==> src/rtl/cpld_uart_responder.sv <==
// cpld_uart_responder: MMU-strobe-facing UART (8N1 TX + RX) standing in for the board CPLD.
// Latency: write strobe -> tbre low 3 clk after the falling edge; rx byte -> dataready about 9.5 bit times after the start edge.
// Backpressure: a write while tbre=0 is dropped; a full rx buffer overwrites its newest byte.
//
// Ports:
//   clk, rst          : system clock (rising edge), synchronous active-high reset
//   uart_rdn/uart_wrn : active-low read/write strobes from the MMU (asynchronous, synchronised here)
//   bus_din           : base_ram_data[7:0] as driven by the MMU (write data)
//   bus_dout, bus_oe  : read data and tri-state enable for base_ram_data[7:0]
//   uart_dataready    : rx buffer holds at least one byte
//   uart_tbre         : transmit holding register empty
//   uart_tsre         : transmit shift register empty (line idle)
//   txd, rxd          : serial line, idle high
// Build option: define UART_RX_FIFO_EN for a 4-entry rx FIFO; otherwise the rx buffer is one byte.
module cpld_uart_responder #(
  parameter int CLK_FREQ = 50000000,
  parameter int BAUD     = 115200
) (
  input  logic       clk,
  input  logic       rst,
  input  logic       uart_rdn,
  input  logic       uart_wrn,
  input  logic [7:0] bus_din,
  output logic [7:0] bus_dout,
  output logic       bus_oe,
  output logic       uart_dataready,
  output logic       uart_tbre,
  output logic       uart_tsre,
  output logic       txd,
  input  logic       rxd
);

  localparam int DIV_RAW  = CLK_FREQ / BAUD;
  localparam int BAUD_DIV = (DIV_RAW < 4) ? 4 : DIV_RAW;
  localparam int CW       = $clog2(BAUD_DIV);
  localparam logic [CW-1:0] DIV_LAST  = CW'(BAUD_DIV - 1);
  localparam logic [CW-1:0] HALF_LAST = CW'(BAUD_DIV / 2 - 1);

  // ---------------------------------------------------------------------------
  // Synchronisers: [0] first flop, [1] synchronised value, [2] previous [1] for edges
  // ---------------------------------------------------------------------------
  logic [2:0] rdn_sync, wrn_sync, rxd_sync;

  always_ff @(posedge clk) begin
    if (rst) begin
      rdn_sync <= 3'b111;
      wrn_sync <= 3'b111;
      rxd_sync <= 3'b111;
    end else begin
      rdn_sync <= {rdn_sync[1:0], uart_rdn};
      wrn_sync <= {wrn_sync[1:0], uart_wrn};
      rxd_sync <= {rxd_sync[1:0], rxd};
    end
  end

  logic wr_fall, rd_rise, rx_fall, rx_in;
  assign wr_fall = wrn_sync[2] & ~wrn_sync[1];
  assign rd_rise = ~rdn_sync[2] & rdn_sync[1];
  assign rx_fall = rxd_sync[2] & ~rxd_sync[1];
  assign rx_in   = rxd_sync[1];

  // ---------------------------------------------------------------------------
  // Transmitter
  // ---------------------------------------------------------------------------
  typedef enum logic [1:0] {TX_IDLE, TX_START, TX_DATA, TX_STOP} tx_state_t;

  tx_state_t     tx_state, tx_state_nx;
  logic [CW-1:0] tx_cnt;
  logic [2:0]    tx_bit;
  logic [7:0]    tx_shift, tx_hold;
  logic          tbre, tsre;
  logic          tx_tick, tx_load, tx_done;

  assign tx_tick = (tx_cnt == DIV_LAST);

  always_comb begin
    tx_state_nx = tx_state;
    tx_load     = 1'b0;
    tx_done     = 1'b0;
    case (tx_state)
      TX_IDLE: begin
        if (!tbre) begin
          tx_load     = 1'b1;
          tx_state_nx = TX_START;
        end
      end
      TX_START: if (tx_tick) tx_state_nx = TX_DATA;
      TX_DATA:  if (tx_tick && tx_bit == 3'd7) tx_state_nx = TX_STOP;
      TX_STOP: begin
        if (tx_tick) begin
          // A byte already waiting in the holding register goes out with no idle gap.
          if (!tbre) begin
            tx_load     = 1'b1;
            tx_state_nx = TX_START;
          end else begin
            tx_done     = 1'b1;
            tx_state_nx = TX_IDLE;
          end
        end
      end
      default: tx_state_nx = TX_IDLE;
    endcase
  end

  always_ff @(posedge clk) begin
    if (rst) tx_state <= TX_IDLE;
    else     tx_state <= tx_state_nx;
  end

  always_ff @(posedge clk) begin
    if (rst) begin
      tx_cnt   <= '0;
      tx_bit   <= '0;
      tx_shift <= '0;
      tx_hold  <= '0;
      tbre     <= 1'b1;
      tsre     <= 1'b1;
    end else begin
      tx_cnt <= (tx_state == TX_IDLE || tx_tick) ? '0 : tx_cnt + 1'b1;
      if (tx_load) begin
        tx_shift <= tx_hold;
        tx_bit   <= '0;
        tbre     <= 1'b1;
        tsre     <= 1'b0;
      end else if (tx_state == TX_DATA && tx_tick) begin
        tx_shift <= {1'b0, tx_shift[7:1]};
        tx_bit   <= tx_bit + 1'b1;
      end
      if (tx_done) tsre <= 1'b1;
      // tx_load only fires with tbre=0, so it never competes with an accepted write.
      if (wr_fall && tbre) begin
        tx_hold <= bus_din;
        tbre    <= 1'b0;
      end
    end
  end

  always_comb begin
    txd = 1'b1;
    if (tx_state == TX_START)     txd = 1'b0;
    else if (tx_state == TX_DATA) txd = tx_shift[0];
  end

  assign uart_tbre = tbre;
  assign uart_tsre = tsre;

  // ---------------------------------------------------------------------------
  // Receiver
  // ---------------------------------------------------------------------------
  typedef enum logic [1:0] {RX_IDLE, RX_START, RX_DATA, RX_STOP} rx_state_t;

  rx_state_t     rx_state, rx_state_nx;
  logic [CW-1:0] rx_cnt;
  logic [2:0]    rx_bit;
  logic [7:0]    rx_shift;
  logic          rx_tick, rx_half, rx_sample, rx_push;

  assign rx_tick = (rx_cnt == DIV_LAST);
  assign rx_half = (rx_cnt == HALF_LAST);

  always_comb begin
    rx_state_nx = rx_state;
    rx_sample   = 1'b0;
    rx_push     = 1'b0;
    case (rx_state)
      RX_IDLE:  if (rx_fall) rx_state_nx = RX_START;
      // Mid start bit: a line already back high was a glitch.
      RX_START: if (rx_half) rx_state_nx = rx_in ? RX_IDLE : RX_DATA;
      RX_DATA: begin
        if (rx_tick) begin
          rx_sample = 1'b1;
          if (rx_bit == 3'd7) rx_state_nx = RX_STOP;
        end
      end
      RX_STOP: begin
        if (rx_tick) begin
          rx_push     = rx_in;  // stop bit low = framing error, byte dropped
          rx_state_nx = RX_IDLE;
        end
      end
      default: rx_state_nx = RX_IDLE;
    endcase
  end

  always_ff @(posedge clk) begin
    if (rst) rx_state <= RX_IDLE;
    else     rx_state <= rx_state_nx;
  end

  always_ff @(posedge clk) begin
    if (rst) begin
      rx_cnt   <= '0;
      rx_bit   <= '0;
      rx_shift <= '0;
    end else begin
      // The half-bit point re-phases the counter so data samples land mid-bit.
      if (rx_state == RX_IDLE || (rx_state == RX_START && rx_half) || rx_tick)
        rx_cnt <= '0;
      else
        rx_cnt <= rx_cnt + 1'b1;
      if (rx_state == RX_IDLE) begin
        rx_bit <= '0;
      end else if (rx_sample) begin
        rx_shift <= {rx_in, rx_shift[7:1]};
        rx_bit   <= rx_bit + 1'b1;
      end
    end
  end

  // ---------------------------------------------------------------------------
  // Rx buffer and read path
  // ---------------------------------------------------------------------------
  logic [7:0] rx_head;

`ifdef UART_RX_FIFO_EN
  logic [7:0] fifo_mem [4];
  logic [1:0] wr_ptr, rd_ptr;
  logic [2:0] count;
  logic       pop, full_hold, push_new;

  // Pop is evaluated first: a simultaneous pop frees a slot for the incoming byte.
  assign pop       = rd_rise && (count != 3'd0);
  assign full_hold = (count == 3'd4) && !pop;
  assign push_new  = rx_push && !full_hold;

  always_ff @(posedge clk) begin
    if (rst) begin
      for (int i = 0; i < 4; i++) fifo_mem[i] <= '0;
      wr_ptr <= '0;
      rd_ptr <= '0;
      count  <= '0;
    end else begin
      if (rx_push && full_hold) begin
        fifo_mem[wr_ptr - 2'd1] <= rx_shift;  // overrun replaces the newest byte
      end else if (push_new) begin
        fifo_mem[wr_ptr] <= rx_shift;
        wr_ptr           <= wr_ptr + 2'd1;
      end
      if (pop) rd_ptr <= rd_ptr + 2'd1;
      case ({push_new, pop})
        2'b10:   count <= count + 3'd1;
        2'b01:   count <= count - 3'd1;
        default: count <= count;
      endcase
    end
  end

  assign rx_head        = fifo_mem[rd_ptr];
  assign uart_dataready = (count != 3'd0);
`else
  logic [7:0] rx_buf;
  logic       rx_full;

  always_ff @(posedge clk) begin
    if (rst) begin
      rx_buf  <= '0;
      rx_full <= 1'b0;
    end else if (rx_push) begin
      rx_buf  <= rx_shift;  // push wins over a same-cycle pop
      rx_full <= 1'b1;
    end else if (rd_rise) begin
      rx_full <= 1'b0;
    end
  end

  assign rx_head        = rx_buf;
  assign uart_dataready = rx_full;
`endif

  assign bus_oe   = ~rdn_sync[1];
  assign bus_dout = bus_oe ? rx_head : 8'h00;

endmodule
==> config.mk <==
export PLATFORM = asap7
export DESIGN_NAME = cpld_uart_responder
export DESIGN_NICKNAME = d
export VERILOG_FILES = /design/src/rtl/cpld_uart_responder.sv
export SDC_FILE = /design/constraint.sdc
export NUM_CORES = 1
export LEC_CHECK = 0
export BUFFER_PORTS_ARGS = -buffer_cell BUFx2_ASAP7_75t_R
export CAP_MARGIN = 20
export CORE_MARGIN = 1.2
export CORE_UTILIZATION = 26
export CORNER = BC
export CTS_CLUSTER_SIZE = 10
export DETAILED_ROUTE_END_ITERATION = 7
export SLEW_MARGIN = 40
export SYNTH_ARGS = -nofsm -noshare
export SYNTH_HDL_FRONTEND = slang
export SYNTH_SLANG_ARGS = --single-unit
==> constraint.sdc <==
# times in ps, capacitances in fF
create_clock -name clk -period 215 [get_ports clk]
set_input_delay 10.75 -clock clk [delete_from_list [all_inputs] [get_ports clk]]
set_output_delay 10.75 -clock clk [all_outputs]
set_load 2 [all_outputs]
; ---- Yosys cells after proc, flatten, opt, wreduce, memory -nomap -nowiden
; Index checks and enable logic that the tools add are counted.
[word_totals]
inputBits = 13
wordCells = 100
regBits = 72
output_inout_bits = 13
[classes]
add_sub_neg = 4
muxes = 32
bitwise = 8
n_reduce_logical = 20
eq_ne = 20
[ops]
columns = cell, n
row1 = 8-bit 2-to-1 mux, 3
row2 = 2-bit 2-to-1 mux, 10
row3 = 9-bit by 1-bit adder with 9-bit output (second input constant), 2
row4 = 9-bit == test (second input constant), 2
row5 = 2-bit != test (second input constant), 9
row6 = 1-bit 2-to-1 mux, 16
row7 = 2-bit case mux with 4 select lines, 2
row8 = 2-bit OR reduction, 5
row9 = 9-bit by 8-bit == test with 1-bit output (second input constant), 1
row10 = 2-bit == test (second input constant), 4
row11 = 3-bit by 1-bit adder with 3-bit output (second input constant), 2
row12 = 3-bit == test (second input constant), 2
row13 = 2-bit nonzero test, 3
row14 = 1-bit NOT, 5
row15 = 5-bit AND reduction, 1
row16 = 2-bit by 1-bit == test with 1-bit output (second input constant), 2
row17 = 1-bit logical AND, 4
row18 = 2-bit zero test, 2
row19 = 4-bit AND reduction, 1
row20 = 1-bit bitwise AND, 3
row21 = 1-bit logical OR, 3
row22 = 1-bit case mux with 2 select lines, 1
row23 = 2-bit AND reduction, 1

; ---- Logic depth before layout (Yosys ltp)
; Gate-level depths: netlist of run 1.
[logic_depth]
word_depth = 5
depth_mapped = 7
mapped_depth_nobuf = 5

; ---- Worst setup path after synthesis of run 1
; No wires, ideal clock.
[synth_path]
path_type = register -> register
start = register rx_cnt[0]
end = register rx_buf[7]
setup_ps = 10.1
arrival_ps = 191.6
required_time_ps = 204.9
synth_period_minus_slack_ps = 201.7
stages_incl_launch_ff = 7
setup_slack_ps = 13.3
n_path_buf = 1
cell_sequence = DFFHQNx1 NOR2x2 AND5x2 AND5x2 BUFx6f NAND2x1 OA211x2
[synth_between]
elab_chain_cells = 3
[synth_lines]
columns = element, line
row1 = from (decl), 153  ; logic [CW-1:0] rx_cnt;
row2 = from (signal assigned), 200  ; rx_cnt <= rx_cnt + 1'b1;
row3 = 9-bit == test, 158  ; assign rx_tick = (rx_cnt == DIV_LAST);
row4 = 1-bit 2-to-1 mux, 176  ; if (rx_tick) begin
row5 = 1-bit 2-to-1 mux, 165  ; case (rx_state)
row6 = to (signal assigned), 259  ; rx_buf <= rx_shift;
row7 = to (decl), 251  ; logic [7:0] rx_buf;
; No other way between the ends.
; A chain may end at the register's enable or synchronous reset.

; ---- Worst setup path in the final report of run 1
[layout_path]
start = register tx_cnt[4]
end = register tx_shift[1]
[layout_between]
elab_chain_cells = 4
word_cells_on_any_way = 6
cone_classes = eq/ne: 1 / mux: 3 / reduce/logical: 2
[layout_lines]
columns = element, line
row1 = from (decl), 68  ; logic [CW-1:0] tx_cnt;
row2 = from (signal assigned), 119  ; tx_cnt <= (tx_state == TX_IDLE || tx_tick) ? '0 : tx_cnt + 1'b1;
row3 = 9-bit == test (*), 74  ; assign tx_tick = (tx_cnt == DIV_LAST);
row4 = 1-bit 2-to-1 mux, 90  ; if (tx_tick) begin
row5 = 1-bit case mux with 2 select lines, 80  ; case (tx_state)
row6 = 8-bit 2-to-1 mux / 2-bit nonzero test (equally long branches), -
row7 = to (signal assigned), 121  ; tx_shift <= tx_hold;
row8 = to (signal assigned), 126  ; tx_shift <= {1'b0, tx_shift[7:1]};
row9 = to (decl), 70  ; logic [7:0] tx_shift, tx_hold;
; Mark *: on every way between the ends. The rest lies on a longest branch, timed or not.

==> flow_summary.ini, run 1 <==
[pwr]
p_comb_share_pct = 5.9
ir_worst_vdd_uv = 4440
p_seq_share_pct = 54.7
p_per_area_nw_per_um2 = 17700
p_leak_nw = 34.0
power.share.switching_pct = 22.9
net-switching-power_mw = 0.219
clkPwrFrac_pct = 39.4
p_int_mw = 0.737

[cells_and_area]
regArea_um2 = 21.0
final_nets = 412
fill_cells = 817
drive_gt1_share_pct = 38.1
diodes = 0
multiInputGateArea_um2 = 22.1
final_cell_mix = 72 x DFFHQNx1, 59 x NAND2x1, 51 x BUFx2, 41 x INVx1, 25 x OA211x2
final_core_util_pct = 31.5
syn2layout_area_growth_pct = 17.3
final_common_cell = DFFHQNx1
finalInstanceArea_um2 = 53.9

[route]
ant_nets = 0
via_count = 2909
viasPerCell = 5.82
wl_um = 731
post_drt_wl_per_cell_um = 1.46
drtIter0Drc = 97
drc = 0
drt_first_pass_iters = 4

[clock_tree]
cts-buffers-inserted = 9
clkTransAtPathRegs_ps = 17
tritoncts = done
cts_setup_buffers = 0
htree_levels = 3
clock_tree.buffer_depth = 2
clkLatencyLatePin_ps = 47
clkSinkCount = 72
cts_root_buf = BUFx4

[min_path]
whs_path_depth = 4
hp-class = in2reg
hp-start = rst
holdPathEnd = tx_shift[7]

[die]
ioPinCount = 26
core_region_area_um2 = 171
die_h_um = 15.7
num_rows = 48
die_w_um = 15.7
dieArea_um2 = 246
start_util_pct = 26.8

[critical_path]
critPathMaxStageDelay_ps = 47
endpoint_kind = flip-flop
rrSetupSlack_ps = 15
r2r-start = tx_cnt[4]
r2r_cells = 5
timing.rr.end = tx_shift[1]
start_kind = flip-flop
path_buf_inv = 0
crit_chain = OR2x2 -> OR5x1 -> OR3x1 -> NAND2x1 -> AO32x1
critPathMaxFanout = 8
critPathTopFamily = simple AND/OR/NAND/NOR gates
crit_required_ps = 252
crit_type = reg2reg
worst-endpoint-arrival_ps = 237
slowest_stage = DFFHQNx1

[yosys]
yosys.area.top_type_share_pct = 45.7
ys_ff_latch = 72
synth.distinct_cells = 30
syn_avg_cell_area_um2 = 0.134
netlist_top_cells_area = DFFHQNx1 46%, NAND2x1 11%, OA211x2 6.3%, AND2x2 4.6%, AND3x1 4.6%
ys_seq_area_share_pct = 45.7
yosysWarningCount = 1
synth_nets = 356
synthCells = 343
synth_area_um2 = 46.0
synth.largest_area_cell = DFFHQNx1

[sta]
skew_ps = 3.07
setup_slack_ps = 15.5
max_freq_ghz = 5.01
final-max-slew-violation-count = 0
post-route-period-util_pct = 92.8
rsz0062_at_grt = no
relSlewSlack_pct = 67.2
holdWs_ps = 4.58
fin_crit_ps = 200
tightest_slew_ps = 105
setup_tns_ps = 0
finalSetupViolCount = 0
hold_violations = 0

[status]
status = finished, final reports clean

[placed_design]
post-place-ws_ps = 13.9
dpl.hpwl_um = 521
gp_congestion = 0.522
port_buffers = 25
dpl_cell_area_um2 = 50.2

[grt]
overflow = 0
grt_pass1_wl_um = 1250
track_usage_pct = 3.78
grt_pass1_vias = 2896
grt_max_degree = 25

[job]
maxCapViolations = 0
==> state kept, by name, summed over array words and instances (netlist names) <==
register,count
rxd_sync,3
tx_cnt,9
rdn_sync,3
uart_tsre,1
tx_bit,3
rx_shift,8
uart_tbre,1
tx_hold,8
rx_buf,8
tx_shift,8
wrn_sync,3
uart_dataready,1
rx_cnt,9
rx_bit,3
rx_state,2
tx_state,2
==> worst register-to-register path, stage by stage (launching register included) <==
cell and delay (ps):
DFFHQNx1 47, OR2x2 20, OR5x1 40, OR3x1 46, NAND2x1 18, AO32x1 20
==> final cells by class <==
cell class | count | area share (%)
clock inverter | 3 | 0.459
multi-input combinational | 216 | 40.9
sequential | 72 | 38.9
timing repair buffer | 59 | 8.19
clock buffer | 13 | 3.00
tap | 96 | 5.19
inverter | 41 | 3.32
==> metrics by stage <==
stage	total power, mW	cells
6_report	0.956	500
5_1_grt	0.982	500
4_1_cts	0.963	498
3_5_place_dp	0.588	458
3_3_place_gp	0.588	458
2_1_floorplan	0.577	343
==> per-layer routing <==
| metal | track usage (%) | wire (um) |
|---|---|---|
| M2 | 8.84 | 330 |
| M3 | 7.07 | 340 |
| M4 | 0.719 | 34 |
| M5 | 1.85 | 25 |
| M6 | 0 | 0 |
| M7 | 0 | 0 |
==> synthesized netlist by cell type <==
cell type and number:
AND4x1 4, AND5x1 1, INVx1 41, DFFHQNx1 72
AND2x2 24, OR3x1 11, OA21x2 7, AND5x2 2
XNOR2x2 5, NAND3x1 2, BUFx3 1, OAI21x1 4
AND4x2 1, NAND2x1 59, AOI221x1 1, AOI21x1 2
AOI211x1 1, OA211x2 25, NOR2x1 5, AO31x2 1
OR4x1 2, BUFx6f 1, XOR2x2 4, AO21x1 7
AO32x1 9, BUFx2 12, OR2x2 9, AND3x1 24
OR5x1 5, NOR2x2 1
==> cell families (layout without fill, tap and decap cells) <==
family                    count (synthesis)  after routing  synth area share (%)
DFF                                      72             72                  45.7
AOI/OAI and AO/OA                        57             57                  14.4
buffers and inverters                    55            116                  6.31
xor gates and xnor gates                  9              9                  3.14
and+or+nand+nor                         150            150                  30.5
==> repair_timing <==
item | 4_1_cts | 5_1_grt
hold endpoints to repair | 14 | 2
endpoints found under the setup margin | 0 | 0
hold buffers | 24 | 2
resized for setup | 0 | 0
==> worst max path at each step <==
stage               from     endpoint  slack (ps)  depth (start not counted)
6_report       tx_cnt[4]  tx_shift[1]          15                          5
5_1_grt        tx_cnt[0]  tx_shift[1]          10                          5
4_1_cts        tx_cnt[4]  tx_shift[1]          17                          5
3_5_place_dp   rx_cnt[7]    rx_buf[2]          14                          5
3_3_place_gp   tx_cnt[0]  tx_shift[0]          17                          5
2_1_floorplan  rx_cnt[0]    rx_buf[7]          13                          6
==> power by group through the flow <==
stage | clock network (mW) | registers [mW] | logic, mW
finish | 0.377 | 0.523 | 0.0565
global route | 0.399 | 0.523 | 0.0599
CTS | 0.384 | 0.523 | 0.0563
detailed placement | 0 | 0.542 | 0.0466
global placement | 0 | 0.542 | 0.0465
floorplan | 0 | 0.540 | 0.0366
(Power assumes the default switching activity.)
==> run 2, diff against run 1 <==
Settings changed: CORE_UTILIZATION 26 to 60, PLACE_DENSITY set to 0.81.
Clock period 215 ps to 210 ps, I/O delays scaled along.
==> flow_summary.ini, run 2 (synthesized netlist as in run 1, its figures left out) <==
[cells_and_area]
drive_gt1_share_pct = 38.9
reg.largest.list = rx_cnt (9), tx_cnt (9)
final_nets = 417
final_common_cell = DFFHQNx1
diodes = 0
syn2layout_area_growth_pct = 15.5
final_cell_mix = 72 x DFFHQNx1, 62 x BUFx2, 59 x NAND2x1, 41 x INVx1, 25 x OA211x2

[placed_design]
post-place-ws_ps = 10.7
dpl.hpwl_um = 476
gp_congestion = 0.533
port_buffers = 25

[die]
ioPinCount = 26
die_w_um = 11.2
start_util_pct = 63.2
num_rows = 31
dieArea_um2 = 124
core_region_area_um2 = 72.8
die_h_um = 11.2

[sta]
relSlewSlack_pct = 67.7
holdWs_ps = 4.87
fin_crit_ps = 201
tightest_slew_ps = 103
setup_tns_ps = 0
hold_violations = 0
post-route-period-util_pct = 95.5
setup_slack_ps = 9.49
finalSetupViolCount = 0
skew_ps = 3.81
final-max-slew-violation-count = 0
rsz0062_at_grt = no
max_freq_ghz = 4.99

[clock_tree]
htree_levels = 3
clkTransAtPathRegs_ps = 28
cts-buffers-inserted = 9
cts_root_buf = BUFx2
clkLatencyLatePin_ps = 47
tritoncts = done
cts.repair.resized = 0
clkSinkCount = 72
clock_tree.buffer_depth = 2

[route]
post_drt_wl_per_cell_um = 1.46
via_count = 3063
wl_m4_um = 51
drt_first_pass_iters = 3
wl_m3_um = 330
ant_nets = 0
drtIter0Drc = 97
wl_m2_um = 294
drc = 0
wl_um = 686
viasPerCell = 6.50

[pwr]
p_leak_nw = 34.2
ir_worst_vdd_uv = 5440
p_per_area_nw_per_um2 = 17500

[critical_path]
critPathMaxFanout = 8
critPathTopFamily = simple AND/OR/NAND/NOR gates
crit_type = reg2reg
slowest_stage = DFFHQNx1
crit_required_ps = 249
critPathMaxStageDelay_ps = 50
crit_chain = OR2x2 -> OR5x1 -> OR3x1 -> NAND2x1 -> AO32x1
path_buf_inv = 0
worst-endpoint-arrival_ps = 239
endpoint_kind = flip-flop
start_kind = flip-flop

[grt]
overflow = 0
grt_max_degree = 20
grt_pass1_vias = 2829
track_usage_pct = 7.23
grt_pass1_wl_um = 1200

[min_path]
hp-class = in2reg

[status]
status = finished, final reports clean

[job]
maxCapViolations = 0
[run 2: cell count changes in the layout (fill, tap and decap cells not counted), sizes merged]
cell,change
BUF,+5
[run 2: routing by layer]
metal  part of all wire [%]  track usage [%]  vias up
M3                       48             13.9      134
M6                        0                0        0
M5                      1.5             1.55        0
M1                        -                -     1278
M2                       43             16.8     1636
M7                        0                0        -
M4                      7.4             2.92       15
[run 2: cell type report]
type,instances,area [um^2]
inverters,41,1.79
well taps,62,1.81
repair buffers,64,4.84
flip-flops and latches,72,21.0
multi-input cells,216,22.1
fillers,365,19.7
clock inverters,3,0.262
clock buffers,13,1.31
[run 2: where the power goes]
group | internal [mW] | leakage [nW] | switching (mW) | total [mW]
registers | 0.524 | 11.5 | 0.00931 | 0.533
clock network | 0.149 | 1.17 | 0.190 | 0.338
logic | 0.0330 | 21.5 | 0.0267 | 0.0598
total | 0.706 | 34.2 | 0.226 | 0.932
[run 2: what timing repair did]
action | 4_1_cts | 5_1_grt
hold buffers | 26 | 1
setup buffers | 0 | 0
endpoints found under the hold margin | 15 | 1
[run 2: worst paths after layout]
kind / startpoint / cells after the start / to / slack (ps)
hold / removal: bus_din[7] / 4 / tx_hold[7] / 5
setup reg to reg: tx_cnt[4] / 5 / tx_shift[3] / 9
hold reg to reg: rxd_sync[0] / 1 / rxd_sync[1] / 29
setup / recovery: tx_cnt[4] / 5 / tx_shift[3] / 9
[run 2: per-stage QoR]
step / total power [mW] / cell area [um^2] / instances / utilization, %
global route: 0.955 / 53.1 / 471 / 73.0
floorplan: 0.590 / 46.0 / 343 / -
CTS: 0.934 / 53.0 / 470 / 72.9
global placement: 0.603 / 49.5 / 428 / 68.1
finish: 0.932 / 53.1 / 471 / 73.0
detailed placement: 0.603 / 49.5 / 428 / 68.1
[run 2: tightest hold or removal path: stages]
cell and delay, ps:
BUFx2 10, BUFx2 12, BUFx2 12, OA211x2 21
==> run 3, diff against run 2 <==
Settings changed: BUFFER_PORTS_ARGS -buffer_cell BUFx2_ASAP7_75t_R to unset, CORE_UTILIZATION 60 to 62, DONT_BUFFER_PORTS set to 1, PLACE_DENSITY 0.81 to 0.8.
==> flow_summary.ini, run 3 (synthesized netlist as in run 1, its figures left out) <==
[grt]
track_usage_pct = 7.30
grt_pass1_vias = 2748
grt_max_degree = 21
overflow = 0
grt_pass1_wl_um = 1180

[pwr]
p_seq_share_pct = 59.2
ir_worst_vdd_uv = 4970
power.share.switching_pct = 26.3
clkPwrFrac_pct = 34.5
p_comb_share_pct = 6.3
p_leak_nw = 33.2
net-switching-power_mw = 0.237
p_int_mw = 0.664
p_per_area_nw_per_um2 = 17400
p_total_mw = 0.901

[die]
ioPinCount = 26
num_rows = 31
dieArea_um2 = 121
die_w_um = 11.0
core_region_area_um2 = 71.4
die_h_um = 11.0
start_util_pct = 64.4

[sta]
skew_ps = 4.34
max_freq_ghz = 5.03
fin_crit_ps = 199
tightest_slew_ps = 105
rsz0062_at_grt = no
final-max-slew-violation-count = 0
post-route-period-util_pct = 94.7
relSlewSlack_pct = 67.1
finalSetupViolCount = 0
setup_tns_ps = 0
hold_violations = 0

[clock_tree]
clock_tree.buffer_depth = 2
cts_hold_buf = 40
cts_setup_buffers = 0
cts_root_buf = BUFx2
clkSinkCount = 72
clkTransAtPathRegs_ps = 30
tritoncts = done
htree_levels = 3
cts.repair.resized = 0
cts-buffers-inserted = 9
clkLatencyLatePin_ps = 47

[status]
status = finished, final reports clean

[cells_and_area]
drive_gt1_share_pct = 36.7
reg.largest.list = rx_cnt (9), tx_cnt (9)
syn2layout_area_growth_pct = 12.9
diodes = 0
fill_cells = 354
final_nets = 403
final_core_util_pct = 72.7
final_cell_mix = 72 x DFFHQNx1, 59 x NAND2x1, 49 x BUFx2, 41 x INVx1, 25 x OA211x2
final_cells = 457
final_common_cell = DFFHQNx1

[min_path]
hp-start = bus_din[1]
hp-class = in2reg

[route]
wl_um = 688
drtIter0Drc = 77
drt_first_pass_iters = 4
post_drt_wl_per_cell_um = 1.51
ant_nets = 0
drc = 0
viasPerCell = 6.50
via_count = 2969

[critical_path]
endpoint_kind = flip-flop
start_kind = flip-flop
slowest_stage = DFFHQNx1
crit_path_start = tx_cnt[4]
r2r-start = tx_cnt[4]
crit_type = reg2reg
critPathMaxStageDelay_ps = 49
worst-endpoint-arrival_ps = 237
critPathMaxFanout = 8
crit_chain = OR2x2 -> OR5x1 -> OR3x1 -> NAND2x1 -> AO32x1
crit_required_ps = 249

[placed_design]
dpl.hpwl_um = 469
port_buffers = 0
dp.cells = 401
gp_congestion = 0.548

[job]
maxCapViolations = 0
[run 3: cell count changes in the layout (fill, tap and decap cells not counted)]
cell,previous run,this run
BUFx12,2,1
BUFx2,62,49
BUFx3,12,9
BUFx4f,1,0
BUFx6f,0,1
INVx3,2,4
INVx5,0,1
[run 3: layout make-up]
class / instances / area [um^2] / area share, %
flip-flops and latches: 72 / 21.0 / 40.4
inverters: 41 / 1.79 / 3.45
clock inverters: 6 / 0.510 / 0.983
clock buffers: 10 / 0.889 / 1.71
multi-input cells: 216 / 22.1 / 42.5
well taps: 62 / 1.81 / 3.48
repair buffers: 50 / 3.85 / 7.41
[run 3: power by group through the flow]
stage / clock network, mW / logic, mW / registers, mW
global route: 0.327 / 0.0596 / 0.535
global placement: 0 / 0.0387 / 0.555
floorplan: 0 / 0.0375 / 0.553
finish: 0.311 / 0.0569 / 0.534
detailed placement: 0 / 0.0391 / 0.555
CTS: 0.312 / 0.0567 / 0.534
[run 3: worst paths after layout]
path	cells after the start	endpoint	slack, ps
max	5	tx_shift[1]	11
min	4	tx_hold[1]	4
min reg2reg	1	wrn_sync[1]	29
max reg2reg	5	tx_shift[1]	11
[run 3: through the flow]
stage / hold slack, ps / instance area (um^2) / worst slack (ps)
global placement: 6.79 / 47.6 / 15.2
finish: 4.48 / 51.9 / 11.2
floorplan: 15.1 / 46.0 / 8.29
global route: 1.09 / 51.9 / 5.64
CTS: 2.58 / 51.9 / 12.2
detailed placement: 6.98 / 47.6 / 12.2
[run 3: worst max-delay path: cells and delay by family, from the launching register on]
kind             cells  cell delay (ps)
flip-flops           1               49
AO/OA/AOI/OAI        1               20
AND/OR/NAND/NOR      4              120
[run 3: per-layer routing]
layer  vias to the layer above  routed length (um)  share of wire (%)  global-route usage, %
M1                        1250                   -                  -                      -
M2                        1559                 288                 42                   16.3
M4                          22                  52                7.6                   2.60
M6                           0                   0                  0                      0
M5                           0                  19                2.8                   2.49
M7                           -                   0                  0                      0
M3                         138                 329                 48                   14.2
